## src/rtl/instr_sequencer_pkg.sv

```systemverilog
// ISA constants and sequencer state encoding for the 4-bit core.
// Shared by the sequencer and the datapath decoder.
package core_isa_pkg;

    localparam logic [3:0] OP_NOP  = 4'h0;
    localparam logic [3:0] OP_ADD  = 4'h1;
    localparam logic [3:0] OP_ADDC = 4'h2;
    localparam logic [3:0] OP_MOV  = 4'h3;
    localparam logic [3:0] OP_LDI  = 4'h4;
    localparam logic [3:0] OP_MVR  = 4'h5;
    localparam logic [3:0] OP_LD   = 4'h6;
    localparam logic [3:0] OP_JMP  = 4'h7;
    localparam logic [3:0] OP_HALT = 4'hF;

    localparam int OPC_MSB  = 11;
    localparam int OPC_LSB  = 8;
    localparam int FLDA_MSB = 7;
    localparam int FLDA_LSB = 4;
    localparam int FLDB_MSB = 3;
    localparam int FLDB_LSB = 0;

    typedef enum logic [2:0] {
        S_IDLE,
        S_FETCH,
        S_DECODE,
        S_EXEC,
        S_WAIT,
        S_HALT
    } seq_state_t;

endpackage

```

## src/rtl/instr_sequencer_if.sv

```systemverilog
// Flash fetch port and datapath control bundle between the sequencer (master)
// and the flash/datapath side (slave).
interface instr_sequencer_if #(
    parameter int AW = 9,
    parameter int IW = 12
);
    logic          imem_req;
    logic [AW-1:0] imem_addr;
    logic          imem_ack;
    logic [IW-1:0] imem_data;
    logic [15:0]   dp_en;
    logic [3:0]    dp_fld_a;
    logic [3:0]    dp_fld_b;
    logic          dp_done;

    modport master (
        output imem_req, imem_addr, dp_en, dp_fld_a, dp_fld_b,
        input  imem_ack, imem_data, dp_done
    );

    modport slave (
        input  imem_req, imem_addr, dp_en, dp_fld_a, dp_fld_b,
        output imem_ack, imem_data, dp_done
    );
endinterface

```

## src/rtl/instr_sequencer_isa_onehot_dec.sv

```systemverilog
// Opcode to one-hot datapath enable decoder, also reused by the datapath.
module isa_onehot_dec (
    input  logic [3:0]  opcode,
    output logic [15:0] onehot
);

    always_comb begin
        onehot = 16'b1 << opcode;
    end

endmodule

```

## src/rtl/instr_sequencer.sv

```systemverilog
// Fetch/decode/execute sequencer: owns the PC, fetches from flash, pulses one-hot
// datapath enables, handles JMP/HALT and stalls on LD until the datapath reports done.
module instr_sequencer
    import core_isa_pkg::*;
#(
    parameter int            AW       = 9,
    parameter int            IW       = 12,
    parameter logic [AW-1:0] RESET_PC = '0,
    parameter int            FETCH_TO = 15
) (
    input  logic              clk,
    input  logic              rst_n,
    input  logic              run,
    instr_sequencer_if.master bus,
    output logic [AW-1:0]     pc,
    output logic              halted,
    output logic              fault
);

    seq_state_t    state, next_state;
    logic [IW-1:0] instr;
    logic [3:0]    to_cnt;
    logic [3:0]    opcode;
    logic [15:0]   onehot;
    logic          fetch_ack;
    logic          timeout;
    logic          req_nxt;
    logic          halted_nxt;
    logic          fault_nxt;
    logic [15:0]   dp_en_nxt;
    logic [AW-1:0] pc_nxt;

    assign opcode        = instr[OPC_MSB:OPC_LSB];
    assign fetch_ack     = (state == S_FETCH) && bus.imem_ack;
    assign timeout       = (state == S_FETCH) && !bus.imem_ack && (to_cnt == 4'(FETCH_TO - 1));
    assign bus.imem_addr = pc;

    isa_onehot_dec u_dec (
        .opcode (opcode),
        .onehot (onehot)
    );

    always_ff @(posedge clk) begin
        if (!rst_n) state <= S_IDLE;
        else        state <= next_state;
    end

    always_comb begin
        next_state = state;
        case (state)
            S_IDLE:   if (run && !fault) next_state = S_FETCH;
            S_FETCH: begin
                if (bus.imem_ack)  next_state = S_DECODE;
                else if (timeout)  next_state = S_IDLE;
            end
            S_DECODE: next_state = S_EXEC;
            S_EXEC: begin
                case (opcode)
                    OP_LD:   next_state = S_WAIT;
                    OP_HALT: next_state = S_HALT;
                    default: next_state = S_FETCH;
                endcase
            end
            S_WAIT:   if (bus.dp_done) next_state = S_FETCH;
            S_HALT:   next_state = S_HALT;
            default:  next_state = S_IDLE;
        endcase
    end

    // Next values of the registered outputs; the enable is computed one cycle
    // early so it is visible exactly while the FSM sits in EXEC.
    always_comb begin
        req_nxt    = (next_state == S_FETCH);
        halted_nxt = (next_state == S_HALT);
        fault_nxt  = fault | timeout;
        dp_en_nxt  = '0;
        pc_nxt     = pc;
        if (state == S_DECODE && opcode != OP_JMP && opcode != OP_HALT)
            dp_en_nxt = onehot;
        if (state == S_EXEC) begin
            case (opcode)
                OP_JMP:         pc_nxt = {pc[AW-1:8], instr[FLDA_MSB:FLDB_LSB]};
                OP_LD, OP_HALT: pc_nxt = pc;
                default:        pc_nxt = pc + 1'b1;
            endcase
        end
        if (state == S_WAIT && bus.dp_done)
            pc_nxt = pc + 1'b1;
    end

    always_ff @(posedge clk) begin
        if (!rst_n) begin
            pc           <= RESET_PC;
            halted       <= 1'b0;
            fault        <= 1'b0;
            instr        <= '0;
            to_cnt       <= '0;
            bus.imem_req <= 1'b0;
            bus.dp_en    <= '0;
            bus.dp_fld_a <= '0;
            bus.dp_fld_b <= '0;
        end else begin
            pc           <= pc_nxt;
            halted       <= halted_nxt;
            fault        <= fault_nxt;
            bus.imem_req <= req_nxt;
            bus.dp_en    <= dp_en_nxt;
            to_cnt       <= (state == S_FETCH && !bus.imem_ack) ? to_cnt + 4'd1 : 4'd0;
            if (fetch_ack) begin
                instr        <= bus.imem_data;
                bus.dp_fld_a <= bus.imem_data[FLDA_MSB:FLDA_LSB];
                bus.dp_fld_b <= bus.imem_data[FLDB_MSB:FLDB_LSB];
            end
        end
    end

endmodule

```

## src/flat_wrapper.sv

```systemverilog
// flat-port wrapper written by rule: the top's interface ports become plain ports
module instr_sequencer_flat import core_isa_pkg::*;
#(
    parameter int            AW       = 9,
    parameter int            IW       = 12,
    parameter logic [AW-1:0] RESET_PC = '0,
    parameter int            FETCH_TO = 15
)
  (clk, rst_n, run, pc, halted, fault, bus_imem_req, bus_imem_addr, bus_dp_en, bus_dp_fld_a, bus_dp_fld_b, bus_imem_ack, bus_imem_data, bus_dp_done);
  instr_sequencer_if #(.AW(AW), .IW(IW)) bus_i ();
  input  logic clk;
  input  logic rst_n;
  input  logic run;
  output logic [AW-1:0] pc;
  output logic halted;
  output logic fault;
  output wire logic [$bits(bus_i.imem_req)-1:0] bus_imem_req;
  output wire logic [$bits(bus_i.imem_addr)-1:0] bus_imem_addr;
  output wire logic [$bits(bus_i.dp_en)-1:0] bus_dp_en;
  output wire logic [$bits(bus_i.dp_fld_a)-1:0] bus_dp_fld_a;
  output wire logic [$bits(bus_i.dp_fld_b)-1:0] bus_dp_fld_b;
  input wire logic [$bits(bus_i.imem_ack)-1:0] bus_imem_ack;
  input wire logic [$bits(bus_i.imem_data)-1:0] bus_imem_data;
  input wire logic [$bits(bus_i.dp_done)-1:0] bus_dp_done;
  assign bus_imem_req = bus_i.imem_req;
  assign bus_imem_addr = bus_i.imem_addr;
  assign bus_dp_en = bus_i.dp_en;
  assign bus_dp_fld_a = bus_i.dp_fld_a;
  assign bus_dp_fld_b = bus_i.dp_fld_b;
  assign bus_i.imem_ack = bus_imem_ack;
  assign bus_i.imem_data = bus_imem_data;
  assign bus_i.dp_done = bus_dp_done;
  instr_sequencer #(.AW(AW), .IW(IW), .RESET_PC(RESET_PC), .FETCH_TO(FETCH_TO)) u_core (.clk(clk), .rst_n(rst_n), .run(run), .bus(bus_i), .pc(pc), .halted(halted), .fault(fault));
endmodule
```

## config.mk

```make
export PLATFORM = ihp-sg13g2
export DESIGN_NAME = instr_sequencer_flat
export DESIGN_NICKNAME = d
export VERILOG_FILES = /design/src/rtl/instr_sequencer_pkg.sv /design/src/rtl/instr_sequencer_if.sv /design/src/rtl/instr_sequencer_isa_onehot_dec.sv /design/src/rtl/instr_sequencer.sv /design/src/flat_wrapper.sv
export SDC_FILE = /design/constraint.sdc
export NUM_CORES = 1
export LEC_CHECK = 0
export BUFFER_PORTS_ARGS = -buffer_cell sg13g2_buf_1
export CORE_MARGIN = 20
export CORE_UTILIZATION = 54
export CTS_CLUSTER_DIAMETER = 60
export DETAILED_ROUTE_END_ITERATION = 16
export PLACE_DENSITY = 0.81
export SETUP_SLACK_MARGIN = 0.05
export SLEW_MARGIN = 30
export SYNTH_ARGS = -nofsm -noshare
export SYNTH_HDL_FRONTEND = slang
export SYNTH_SLANG_ARGS = --single-unit
```

## constraint.sdc

```tcl
create_clock -name clk -period 1.5 [get_ports clk]
set_input_delay 0.225 -clock clk [delete_from_list [all_inputs] [get_ports clk]]
set_output_delay 0.225 -clock clk [all_outputs]
set_load 0.01 [all_outputs]
```

# ---- Word-level counts from Yosys, hierarchy flattened
# Index checks and enable logic that the tools add are counted.
dict set report word_totals {
  elab_cells 55
  mem_count 0
  register_bits 55
  latch_bits 0
  ram_bits 0
  romBits 0
}
dict set report classes {
  div_mod_pow 0
  n_reduce_logical 16
  n_shift 1
  n_bitwise 1
  n_mux 9
  eq_ne 15
  n_mul 0
  n_lt_le_gt_ge 0
  addsub 2
}
# operator count
set op_table {}
lappend op_table {{2-to-1 mux 9 bit} 2}
lappend op_table {{case mux 3 bit (6 select lines)} 1}
lappend op_table {{case mux 9 bit (2 select lines)} 1}
lappend op_table {{left shift 1 x 4 -> 16 bit (first input constant)} 1}
lappend op_table {{2-to-1 mux 3 bit} 4}
lappend op_table {{adder 9 x 1 -> 9 bit (second input constant)} 1}
lappend op_table {{equality test 3 bit (second input constant)} 3}
lappend op_table {{equality test 4 x 3 -> 1 bit (second input constant)} 2}
lappend op_table {{equality test 4 bit (second input constant)} 2}
lappend op_table {{logical AND 1 bit} 7}
lappend op_table {{equality test 3 x 1 -> 1 bit (second input constant)} 2}
lappend op_table {{equality test 3 x 2 -> 1 bit (second input constant)} 2}
lappend op_table {{case mux 3 bit (2 select lines)} 1}
lappend op_table {{AND reduction 2 bit} 3}
lappend op_table {{adder 4 x 1 -> 4 bit (second input constant)} 1}
lappend op_table {{!= test 2 x 1 -> 1 bit (second input constant)} 2}
lappend op_table {{!= test 4 x 3 -> 1 bit (second input constant)} 1}
lappend op_table {{!= test 4 bit (second input constant)} 1}
lappend op_table {{zero test 3 bit} 1}
lappend op_table {{AND reduction 3 bit} 1}
lappend op_table {{zero test 1 bit} 2}
lappend op_table {{nonzero test 2 bit} 1}
lappend op_table {{OR reduction 2 bit} 1}
lappend op_table {{OR 1 bit} 1}

# ---- Logic depth before layout (Yosys ltp)
# Gate-level depths: netlist of the first run.
dict set report logic_depth {
  word_depth 7
  mapped_depth 7
  depth_no_buf 5
}

# ---- By module
# Synthesis of the first run repeated with hierarchy kept, for this count alone.
dict set report unflattened {
  cells_unflattened 256
  hier_area_um2 4441.4
}
# module n_inst area_each_um2 cells_each
set by_module_without_submodules {}
lappend by_module_without_submodules {instr_sequencer 1 4201.9 234}
lappend by_module_without_submodules {isa_onehot_dec 1 239.5 22}

# ---- Least setup slack after synthesis of the first run
# No wires, ideal clock.
dict set report synth_timing {
  kind {flip-flop to flip-flop}
  start {reg u_core.instr[8]}
  end {reg u_core.pc[1] (netlist: u_core.bus.imem_addr[1])}
  path_buffers 2
  period_less_slack_ns 1.128
  setup_time_ns 0.126
  setup_slack_ns 0.372
  path_stages_with_launch 8
  t_arrival_ns 1.002
  cell_sequence {dfrbpq_1 > buf_16 > inv_8 > nor4_2 > buf_8 > and3_1 > o21ai_1 > a21oi_1}
}
dict set report synth_between {
  elab_chain_cells 5
  word_cells_on_any_way 9
  classes_between {eq/ne: 4; mux: 3; reduce/logical: 2}
}
# element line
set synth_rtl {}
lappend synth_rtl {{start, declared} instr_sequencer.sv:21} ;# logic [IW-1:0] instr;
lappend synth_rtl {{start signal, assigned} instr_sequencer.sv:110} ;# instr <= bus.imem_data;
lappend synth_rtl {{equality test 4 x 3 -> 1 bit or equality test 4 bit (tied branches)} instr_sequencer.sv:81} ;# case (opcode)
lappend synth_rtl {{OR reduction 2 bit} instr_sequencer.sv:81}
lappend synth_rtl {{case mux 9 bit (2 select lines)} instr_sequencer.sv:81}
lappend synth_rtl {{2-to-1 mux 9 bit} instr_sequencer.sv:80} ;# if (state == S_EXEC) begin
lappend synth_rtl {{2-to-1 mux 9 bit} instr_sequencer.sv:87} ;# if (state == S_WAIT && bus.dp_done)
lappend synth_rtl {{end signal, assigned} instr_sequencer.sv:103} ;# pc <= pc_nxt;
lappend synth_rtl {{end, declared} instr_sequencer.sv:15} ;# output logic [AW-1:0] pc,
# Several ways; a longest one is shown, not always the timed one. The select of a mux whose other input is x is not followed.
# A chain may end at the register's enable or synchronous reset.

# ---- Worst setup path in the final report of the first run
dict set report layout_timing {
  start {reg u_core.instr[8]}
  end {reg u_core.pc[5] (netlist: u_core.bus.imem_addr[5])}
}
# Same word-level chain as after synthesis.

==> results of run 1 <==
==> logic make-up (layout without fill, tap and decap cells) <==
group	count (synthesis)	count (layout)	synth area share, %
and+or+nand+nor	89	89	19.8
AOI/OAI and AO/OA	49	49	10.6
other	2	49	0.334
DFF	47	47	52.9
buffers and inverters	41	99	9.09
muxes	14	14	5.84
xor gates and xnor gates	4	4	1.34
==> stage by stage <==
stage               hold slack [ns]  instance area, µm²  power [mW]  cells
finish                        0.224                5070        2.32    351
floorplan                     0.281                4690        1.85    293
global placement              0.291                4940        1.87    341
CTS                           0.218                5070        2.34    351
global route                  0.222                5070        2.40    351
detailed placement            0.294                4940        1.87    341
==> power by group through the flow <==
stage | Clock [mW] | Combinational (mW) | Sequential, mW
2_1_floorplan | 0 | 0.0893 | 1.76
3_5_place_dp | 0 | 0.114 | 1.76
4_1_cts | 0.491 | 0.114 | 1.74
6_report | 0.472 | 0.115 | 1.74
5_1_grt | 0.532 | 0.130 | 1.74
3_3_place_gp | 0 | 0.112 | 1.76
==> cell type report <==
type	count	area, µm²
sequential	47	2300
fill	393	2690
multi-input combinational	156	1640
clock inverter	1	5.44
timing repair buffer	78	566
clock buffer	9	131
inverter	11	74.4
tie	49	356
==> worst register-to-register path: cells and delay by family, from the launching register on <==
kind,cells,stage delay (ns)
and+or+nand+nor,1,0.29
DFF,1,0.28
AOI/OAI and AO/OA,3,0.30
buffers and inverters,2,0.28
==> worst paths after layout <==
kind / start / endpoint / slack [ns]
min: rst_n / u_core.instr[11]$_SDFFE_PN0P_ / 0.22
min reg2reg: u_core.fault$_SDFF_PN0_ / u_core.fault$_SDFF_PN0_ / 0.30
max: u_core.instr[8]$_SDFFE_PN0P_ / u_core.bus.imem_addr[5]$_SDFFE_PN0P_ / 0.23
max reg2reg: u_core.instr[8]$_SDFFE_PN0P_ / u_core.bus.imem_addr[5]$_SDFFE_PN0P_ / 0.23
==> Yosys cell counts (all sizes together) <==
library cell	n	area (µm²)
dfrbpq	47	2300
xnor2	2	29.0
nor3	12	109
and4	2	29.0
o21ai	19	172
a21oi	24	218
nand3	4	36.3
tielo	1	7.26
buf	30	321
or3	1	12.7
and2	16	145
or4	1	14.5
nand2b	6	54.4
a22oi	2	21.7
and3	8	102
mux2	14	254
nand3b	4	50.8
nor4	5	65.3
tiehi	1	7.26
nor2	13	94.3
a21o	4	50.8
nand2	9	68.9
nand4	4	43.5
nor2b	4	36.3
inv	11	74.4
xor2	2	29.0
==> registers in the layout, indices dropped and copies added (netlist names) <==
name,count
u_core.state,3
u_core.instr,12
u_core.fault,1
u_core.halted,1
u_core.bus.imem_addr,9
u_core.bus.imem_req,1
u_core.to_cnt,4
u_core.bus.dp_en,16
==> placed cells by master (no fill, tap or decap), drive strengths merged, types with 4 or more instances in the layout <==
master | synthesis | final
a21o | 4 | 4
a21oi | 24 | 24
and2 | 16 | 16
and3 | 8 | 8
buf | 30 | 87
dfrbpq | 47 | 47
inv | 11 | 12
mux2 | 14 | 14
nand2 | 9 | 9
nand2b | 6 | 6
nand3 | 4 | 4
nand3b | 4 | 4
nand4 | 4 | 4
nor2 | 13 | 13
nor2b | 4 | 4
nor3 | 12 | 12
nor4 | 5 | 5
o21ai | 19 | 19
tiehi | 1 | 47
==> routing by layer <==
metal | share of wire (%) | up-vias | global-route usage (%)
Metal1 | - | 1027 | -
Metal4 | 3.1 | 0 | 0
Metal3 | 41 | 49 | 8.48
Metal2 | 56 | 781 | 15.9
Metal5 | 0 | - | 0
==> key figures, run 1 <==
Run status
  – Status: finished clean

Floorplan
  – Height of the chip: 130 µm
  – Number of top-level pins: 62
  – CORE AREA: 0.00776 mm²
  – Row count: 23
  – Die width: 130 µm
  – Tap cells: 0
  – Starting Density: 56.0%
  – Die area: 0.0168 mm²

Place
  – DP HPWL: 5760 µm
  – IO Port Bufs: 61
  – Pre-CTS worst setup slack: 0.256 ns
  – Routability cong.: 0.513

Hold path
  – Type of the worst min-delay path: primary input to flip-flop
  – Hold depth: 2

STA
  – Fin Clk Skew: 0.00465 ns
  – Min Tclk post-route: 1.27 ns
  – Final hold vios: 0
  – Slack of the critical path: 0.232 ns
  – Final Slew Violations: 0
  – Final TNS setup: 0 ns
  – Relative slew margins: 87.8%
  – Fmax: 0.789 GHz
  – Part of the cycle the worst path needs: 84.5%
  – RSZ-0062 raised after global routing: false
  – Final setup viols: 0
  – Max-fanout violation count: 0
  – Worst-Margin Slew: 0.305 ns

Logic synthesis
  – Synth Register Bits: 47
  – Synth Area per Inst: 17.7 µm²
  – Cells after Synth: 246
  – Sequential area share after synthesis: 52.9%
  – Mapped Area: 0.00435 mm²
  – Yosys synthesis warning count: 1
  – Post-synth cell types: 32

Worst setup path
  – Crit-path max cell delay: 0.29 ns
  – Worst endpoint data arrival time: 1.37 ns
  – Crit. End Element: flip-flop
  – R2R cell count: 6
  – Cell Chain, Critical Path: inv_8 > nor4_2 > buf_1 > a22oi_1 > o21ai_1 > a21oi_1
  – CP Buf/Inv Count: 2
  – Top delay family on crit path: compound AO/OA/AOI/OAI gates
  – CP required: 1.60 ns
  – CP Depth: 6
  – Slowest stage cell, crit path: nor4_2
  – Crit-path max FO: 8
  – Kind of critical path: flip-flop to flip-flop
  – CP startpoint kind: flip-flop

CTS
  – Quantity of gates resized following cts: 0
  – CTS clk-pin slew, worst paths: 0.05 ns
  – Clock Path Buffers: 2
  – Clock root cell: buf_4
  – CTS Buf Count: 9
  – CTS tree: done
  – Skew-Pair Late Insertion Delay: 0.22 ns
  – Sink Count: 47
  – CTS HTree Levels: 3
  – Post-CTS Setup Inserts: 0
  – Number of hold buffers added after cts: 0

Final layout
  – Final #Nets: 369
  – Ant diodes: 0
  – P&R area growth vs syn: 16.6%
  – Fin util: 65.3%
  – Share of cells above drive strength 1: 3.70%

Power and ir drop
  – Leak: 191 nW
  – Register share of total power: 74.8%
  – Pwr Density: 458 mW/mm²
  – Internal Power: 1.99 mW
  – P_sw: 0.330 mW
  – Switch share: 14.2%
  – Peak VDD IR: 0.00260 V
  – Comb pwr share: 4.9%
  – Clock power share: 20.3%

Drt
  – Post-DRT Antenna Nets: 0
  – Wire length on Metal3: 2850 µm
  – Routed Metal2 length: 3950 µm
  – Post-Route WL: 7010 µm
  – Post-route DRC: 0
  – Metal4 WL: 218 µm
  – WL per Instance: 20.0 µm
  – Total number of vias: 1857
  – DR pass1 iterations: 4
  – Vias per std cell: 5.29
  – Initial DRC count: 78

Global route
  – Total gr overflow: 0
  – Global-route wire length before repair: 11100 µm
  – Vias in the first global route: 1815
  – Gr usage total: 5.85%
  – Initial antenna violation count: 0
  – Largest net degree at the start of global routing: 9

Job
  – Max Cap Viol: 0
Power figures use the tool's default switching activity.
==> run 2, diff against run 1 <==
--- a/config.mk
+++ b/config.mk
@@ -7,10 +7,10 @@
 export LEC_CHECK = 0
 export BUFFER_PORTS_ARGS = -buffer_cell sg13g2_buf_1
 export CORE_MARGIN = 20
-export CORE_UTILIZATION = 54
+export CORE_UTILIZATION = 49
 export CTS_CLUSTER_DIAMETER = 60
 export DETAILED_ROUTE_END_ITERATION = 16
-export PLACE_DENSITY = 0.81
+export PLACE_DENSITY = 0.78
 export SETUP_SLACK_MARGIN = 0.05
 export SLEW_MARGIN = 30
 export SYNTH_ARGS = -nofsm -noshare
==> constraint.sdc (replaced) <==
create_clock -name clk -period 1.1 [get_ports clk]
set_input_delay 0.165 -clock clk [delete_from_list [all_inputs] [get_ports clk]]
set_output_delay 0.165 -clock clk [all_outputs]
set_load 0.01 [all_outputs]
==> key figures, run 2 (synthesized netlist as in run 1, its figures left out) <==
Drt
  – Vias per std cell: 5.21
  – WL per Instance: 21.8 µm
  – Post-route DRC: 0
  – Initial DRC count: 138
  – Total number of vias: 2020
  – Post-Route WL: 8460 µm
  – Post-DRT Antenna Nets: 0
  – DR pass1 iterations: 4

Place
  – Placed cell count: 354
  – DP HPWL: 6430 µm
  – Placed Area: 0.00509 mm²
  – Pre-CTS worst setup slack: 0.0234 ns
  – Routability cong.: 0.533
  – IO Port Bufs: 61

STA
  – Relative slew margins: 91.7%
  – RSZ-0062 raised after global routing: true
  – Final Slew Violations: 0
  – Final setup viols: 0
  – Max-fanout violation count: 0
  – Slack of the critical path: 0.0357 ns
  – Fmax: 0.940 GHz
  – Worst hold slack: 0.184 ns
  – Min Tclk post-route: 1.06 ns
  – Part of the cycle the worst path needs: 96.8%
  – Fin Clk Skew: 0.00749 ns
  – Final TNS setup: 0 ns
  – Final hold vios: 0
  – Worst-Margin Slew: 0.209 ns

Power and ir drop
  – Leak: 207 nW
  – Final Power: 3.31 mW
  – Peak VDD IR: 0.00595 V
  – Pwr Density: 592 mW/mm²

CTS
  – Clock Path Buffers: 2
  – Skew-Pair Late Insertion Delay: 0.23 ns
  – CTS HTree Levels: 3
  – Number of hold buffers added after cts: 0
  – Sink Count: 47
  – CTS tree: done
  – Clock root cell: buf_4
  – CTS Buf Count: 9
  – CTS clk-pin slew, worst paths: 0.05 ns

Floorplan
  – Height of the chip: 134 µm
  – Die width: 134 µm
  – Number of top-level pins: 62
  – Die area: 0.0180 mm²
  – Starting Density: 51.2%
  – CORE AREA: 0.00849 mm²
  – Row count: 24
  – Tap cells: 0

Global route
  – Largest net degree at the start of global routing: 9
  – Gr usage total: 6.44%
  – Global-route wire length before repair: 12800 µm
  – Vias in the first global route: 1977
  – Total gr overflow: 0
  – Metal3 Track Usage GR: 9.28%
  – Initial antenna violation count: 0
  – Most used routing layer: Metal2
  – Metal2 capacity usage during global routing: 17.3%
  – GR Metal4 Demand/Resource: 0.320%

Job
  – Max Cap Viol: 0

Worst setup path
  – Slowest stage cell, crit path: dfrbpq_2
  – Cell Chain, Critical Path: xnor2_1 > a21o_1 > buf_1 > nand2_2 > buf_8 > o21ai_1 > a21oi_1
  – Crit-path max cell delay: 0.24 ns
  – CP startpoint kind: flip-flop
  – Top delay family on crit path: compound AO/OA/AOI/OAI gates
  – Crit-path max FO: 6
  – CP required: 1.21 ns
  – Worst endpoint data arrival time: 1.17 ns
  – Crit. End Element: flip-flop
  – Kind of critical path: flip-flop to flip-flop
  – CP Buf/Inv Count: 2

Final layout
  – Ant diodes: 0
  – P&R area growth vs syn: 28.6%
  – Cell area after layout: 0.00559 mm²
  – Max reg flops: 16
  – Final #Nets: 400
  – Commonest non-fill, non-tap cells in the layout: buf_1 (99), tiehi (47), dfrbpq_1 (40)
  – Fin util: 65.9%
  – Commonest non-fill, non-tap cell in the layout: buf_1
  – Top reg by flops: u_core.bus.dp_en
  – Share of cells above drive strength 1: 13.7%
  – Final Instance Count excl. Fillers: 388

Hold path
  – Type of the worst min-delay path: primary input to flip-flop

Run status
  – Status: finished clean
==> run 2: cell count changes in the layout (fill, tap and decap cells not counted), sizes merged <==
cell  before  now
buf       87  124
==> run 2: power by group <==
part | internal, mW | switching [mW]
sequential | 2.35 | 0.0190
clock | 0.365 | 0.382
combinational | 0.0889 | 0.106
total | 2.80 | 0.507
==> run 2: worst paths after layout <==
| kind | startpoint | end | slack (ns) | cells after the start |
|---|---|---|---|---|
| hold / removal | rst_n | u_core.to_cnt[1]$_SDFF_PN0_ | 0.18 | 3 |
| setup reg to reg | u_core.instr[8]$_SDFFE_PN0P_ | u_core.bus.imem_addr[7]$_SDFFE_PN0P_ | 0.04 | 7 |
| setup / recovery | u_core.instr[8]$_SDFFE_PN0P_ | u_core.bus.imem_addr[7]$_SDFFE_PN0P_ | 0.04 | 7 |
| hold reg to reg | u_core.to_cnt[0]$_SDFF_PN0_ | u_core.to_cnt[0]$_SDFF_PN0_ | 0.31 | 1 |
==> run 2: area by class of cell <==
| cell class | count | area (µm²) |
|---|---|---|
| Clock buffer | 15 | 174 |
| Timing Repair Buffer | 109 | 953 |
| Inverter | 11 | 83.5 |
| Multi-Input combinational cell | 156 | 1710 |
| Fill cell | 440 | 2900 |
| Clock inverter | 1 | 5.44 |
| Tie cell | 49 | 356 |
| Sequential cell | 47 | 2320 |
==> run 2: worst min-delay path: stages <==
cell and delay, ns:
buf_1 0.11, nand2_2 0.07, nor2_1 0.04
==> run 2: what timing repair did <==
action                                  CTS  global route
endpoints found under the setup margin   17            37
pin swaps                                 3            13
gates cloned                              0             0
resized for setup                         7            31
setup buffers                             6            13
==> run 2: metal layers <==
metal | vias to the layer above | wire length [µm]
Metal4 | 0 | 367
Metal1 | 1099 | -
Metal5 | - | 0
Metal3 | 62 | 3270
Metal2 | 859 | 4830
==> run 3, diff against run 2 <==
--- a/config.mk
+++ b/config.mk
@@ -11,7 +11,7 @@
 export CTS_CLUSTER_DIAMETER = 60
 export DETAILED_ROUTE_END_ITERATION = 16
 export PLACE_DENSITY = 0.78
-export SETUP_SLACK_MARGIN = 0.05
+export SETUP_SLACK_MARGIN = 0.5
 export SLEW_MARGIN = 30
 export SYNTH_ARGS = -nofsm -noshare
 export SYNTH_HDL_FRONTEND = slang
==> key figures, run 3 (synthesized netlist as in run 1, its figures left out) <==
Run status
  – Status: complete, but fails checks
  – Failing checks: setup timing

STA
  – Part of the cycle the worst path needs: 101%
  – Final setup viols: 1
  – Fin Clk Skew: 0.00846 ns
  – Min Tclk post-route: 1.11 ns
  – Final TNS setup: -0.0147 ns
  – Slack of the critical path: -0.0147 ns
  – Max-fanout violation count: 0
  – Fmax: 0.897 GHz
  – Worst hold slack: 0.190 ns
  – Final hold vios: 0
  – Final Slew Violations: 0
  – RSZ-0062 raised after global routing: true
  – Worst-Margin Slew: 0.226 ns
  – Relative slew margins: 91.0%

Global route
  – Initial antenna violation count: 0
  – Global-route wire length before repair: 14100 µm
  – Largest net degree at the start of global routing: 9
  – Gr usage total: 7.05%
  – Total gr overflow: 0
  – Vias in the first global route: 2174

Worst setup path
  – Crit-path max FO: 4
  – Kind of critical path: flip-flop to flip-flop
  – CP required: 1.20 ns
  – Crit. End Element: flip-flop
  – Worst endpoint data arrival time: 1.22 ns
  – CP startpoint kind: flip-flop

Drt
  – Post-route DRC: 0
  – Vias per std cell: 5.39
  – Initial DRC count: 166
  – DR pass1 iterations: 4
  – Post-DRT Antenna Nets: 0
  – WL per Instance: 23.0 µm
  – Total number of vias: 2292
  – Post-Route WL: 9790 µm

CTS
  – CTS tree: done
  – CTS clk-pin slew, worst paths: 0.05 ns
  – Clock Path Buffers: 2
  – Sink Count: 47
  – Number of hold buffers added after cts: 0
  – Clock root cell: buf_4
  – CTS HTree Levels: 3
  – Skew-Pair Late Insertion Delay: 0.23 ns
  – CTS Buf Count: 9

Final layout
  – Final Instance Count excl. Fillers: 425
  – Max reg flops: 16
  – Cell area after layout: 0.00672 mm²
  – Fin util: 79.1%
  – Final #Nets: 437
  – P&R area growth vs syn: 54.5%
  – Ant diodes: 0
  – Commonest non-fill, non-tap cell in the layout: buf_1
  – Top reg by flops: u_core.bus.dp_en
  – Commonest non-fill, non-tap cells in the layout: buf_1 (66), tiehi (47), buf_8 (39), buf_2 (39), dfrbpq_2 (25)
  – Share of cells above drive strength 1: 36.0%

Job
  – Max Cap Viol: 0

Place
  – Placed cell count: 354
  – IO Port Bufs: 61
  – Routability cong.: 0.517
  – Placed Area: 0.00512 mm²
  – Pre-CTS worst setup slack: -0.0442 ns
  – DP HPWL: 6110 µm

Floorplan
  – Starting Density: 51.2%
  – CORE AREA: 0.00849 mm²
  – Die area: 0.0180 mm²
  – Row count: 24
  – Number of top-level pins: 62
  – Height of the chip: 134 µm
  – Tap cells: 0
  – Die width: 134 µm

Hold path
  – Type of the worst min-delay path: primary input to flip-flop

Power and ir drop
  – Pwr Density: 502 mW/mm²
  – Leak: 177 nW
  – Final Power: 3.38 mW
  – Peak VDD IR: 0.00385 V
## run 3: cell types whose count changed in the layout (fill, tap and decap cells not counted), moves of 18 or more
cell      change
dfrbpq_2     +18
buf_1        -33
buf_8        +31
buf_2        +34
dfrbpq_1     -18
## run 3: final cells by class
cell class / count / area [µm²]
flip-flops and latches: 47 / 2350
repair buffers: 146 / 1950
multi-input cells: 156 / 1810
fillers: 327 / 1770
tie cells: 49 / 356
clock buffers: 15 / 174
inverters: 11 / 83.5
clock inverters: 1 / 5.44
## run 3: worst paths after layout
kind                                                             end                    startpoint  slack (ns)  cells after the start
worst max-delay path            u_core.bus.imem_addr[6]$_SDFFE_PN0P_    u_core.state[1]$_SDFF_PN0_       -0.01                      9
worst min-delay path                    u_core.instr[5]$_SDFFE_PN0P_              bus_imem_data[5]        0.19                      3
worst min register to register        u_core.bus.dp_en[2]$_SDFF_PP0_  u_core.instr[9]$_SDFFE_PN0P_        0.32                      2
worst max register to register  u_core.bus.imem_addr[6]$_SDFFE_PN0P_    u_core.state[1]$_SDFF_PN0_       -0.01                      9
## run 3: worst max-delay path: stages, from the launching register on
cell and delay [ns]:
dfrbpq_2 0.19, nand2b_1 0.09, nand3b_1 0.12, buf_4 0.11
buf_8 0.09, buf_1 0.07, buf_2 0.08, a21oi_2 0.07
o21ai_1 0.08, a21oi_1 0.08
## run 3: per-layer routing
layer   up-vias  GRT usage (%)  routed length [µm]
Metal4        0          0.160                 588
Metal1     1179              -                   -
Metal2     1016           19.6                5350
Metal3       97           9.75                3860
Metal5        -              0                   0
## run 3: report_power, final
group          switching (mW)  total, mW  internal (mW)
Clock                   0.384      0.748          0.365
Sequential             0.0220       2.38           2.36
Combinational           0.120      0.250          0.130
Total                   0.526       3.38           2.85
## run 3: timing repair
item                                    CTS  global route
resized for setup                       128            36
pin swaps                                28            15
setup buffers                            38            17
endpoints found under the setup margin   90            90
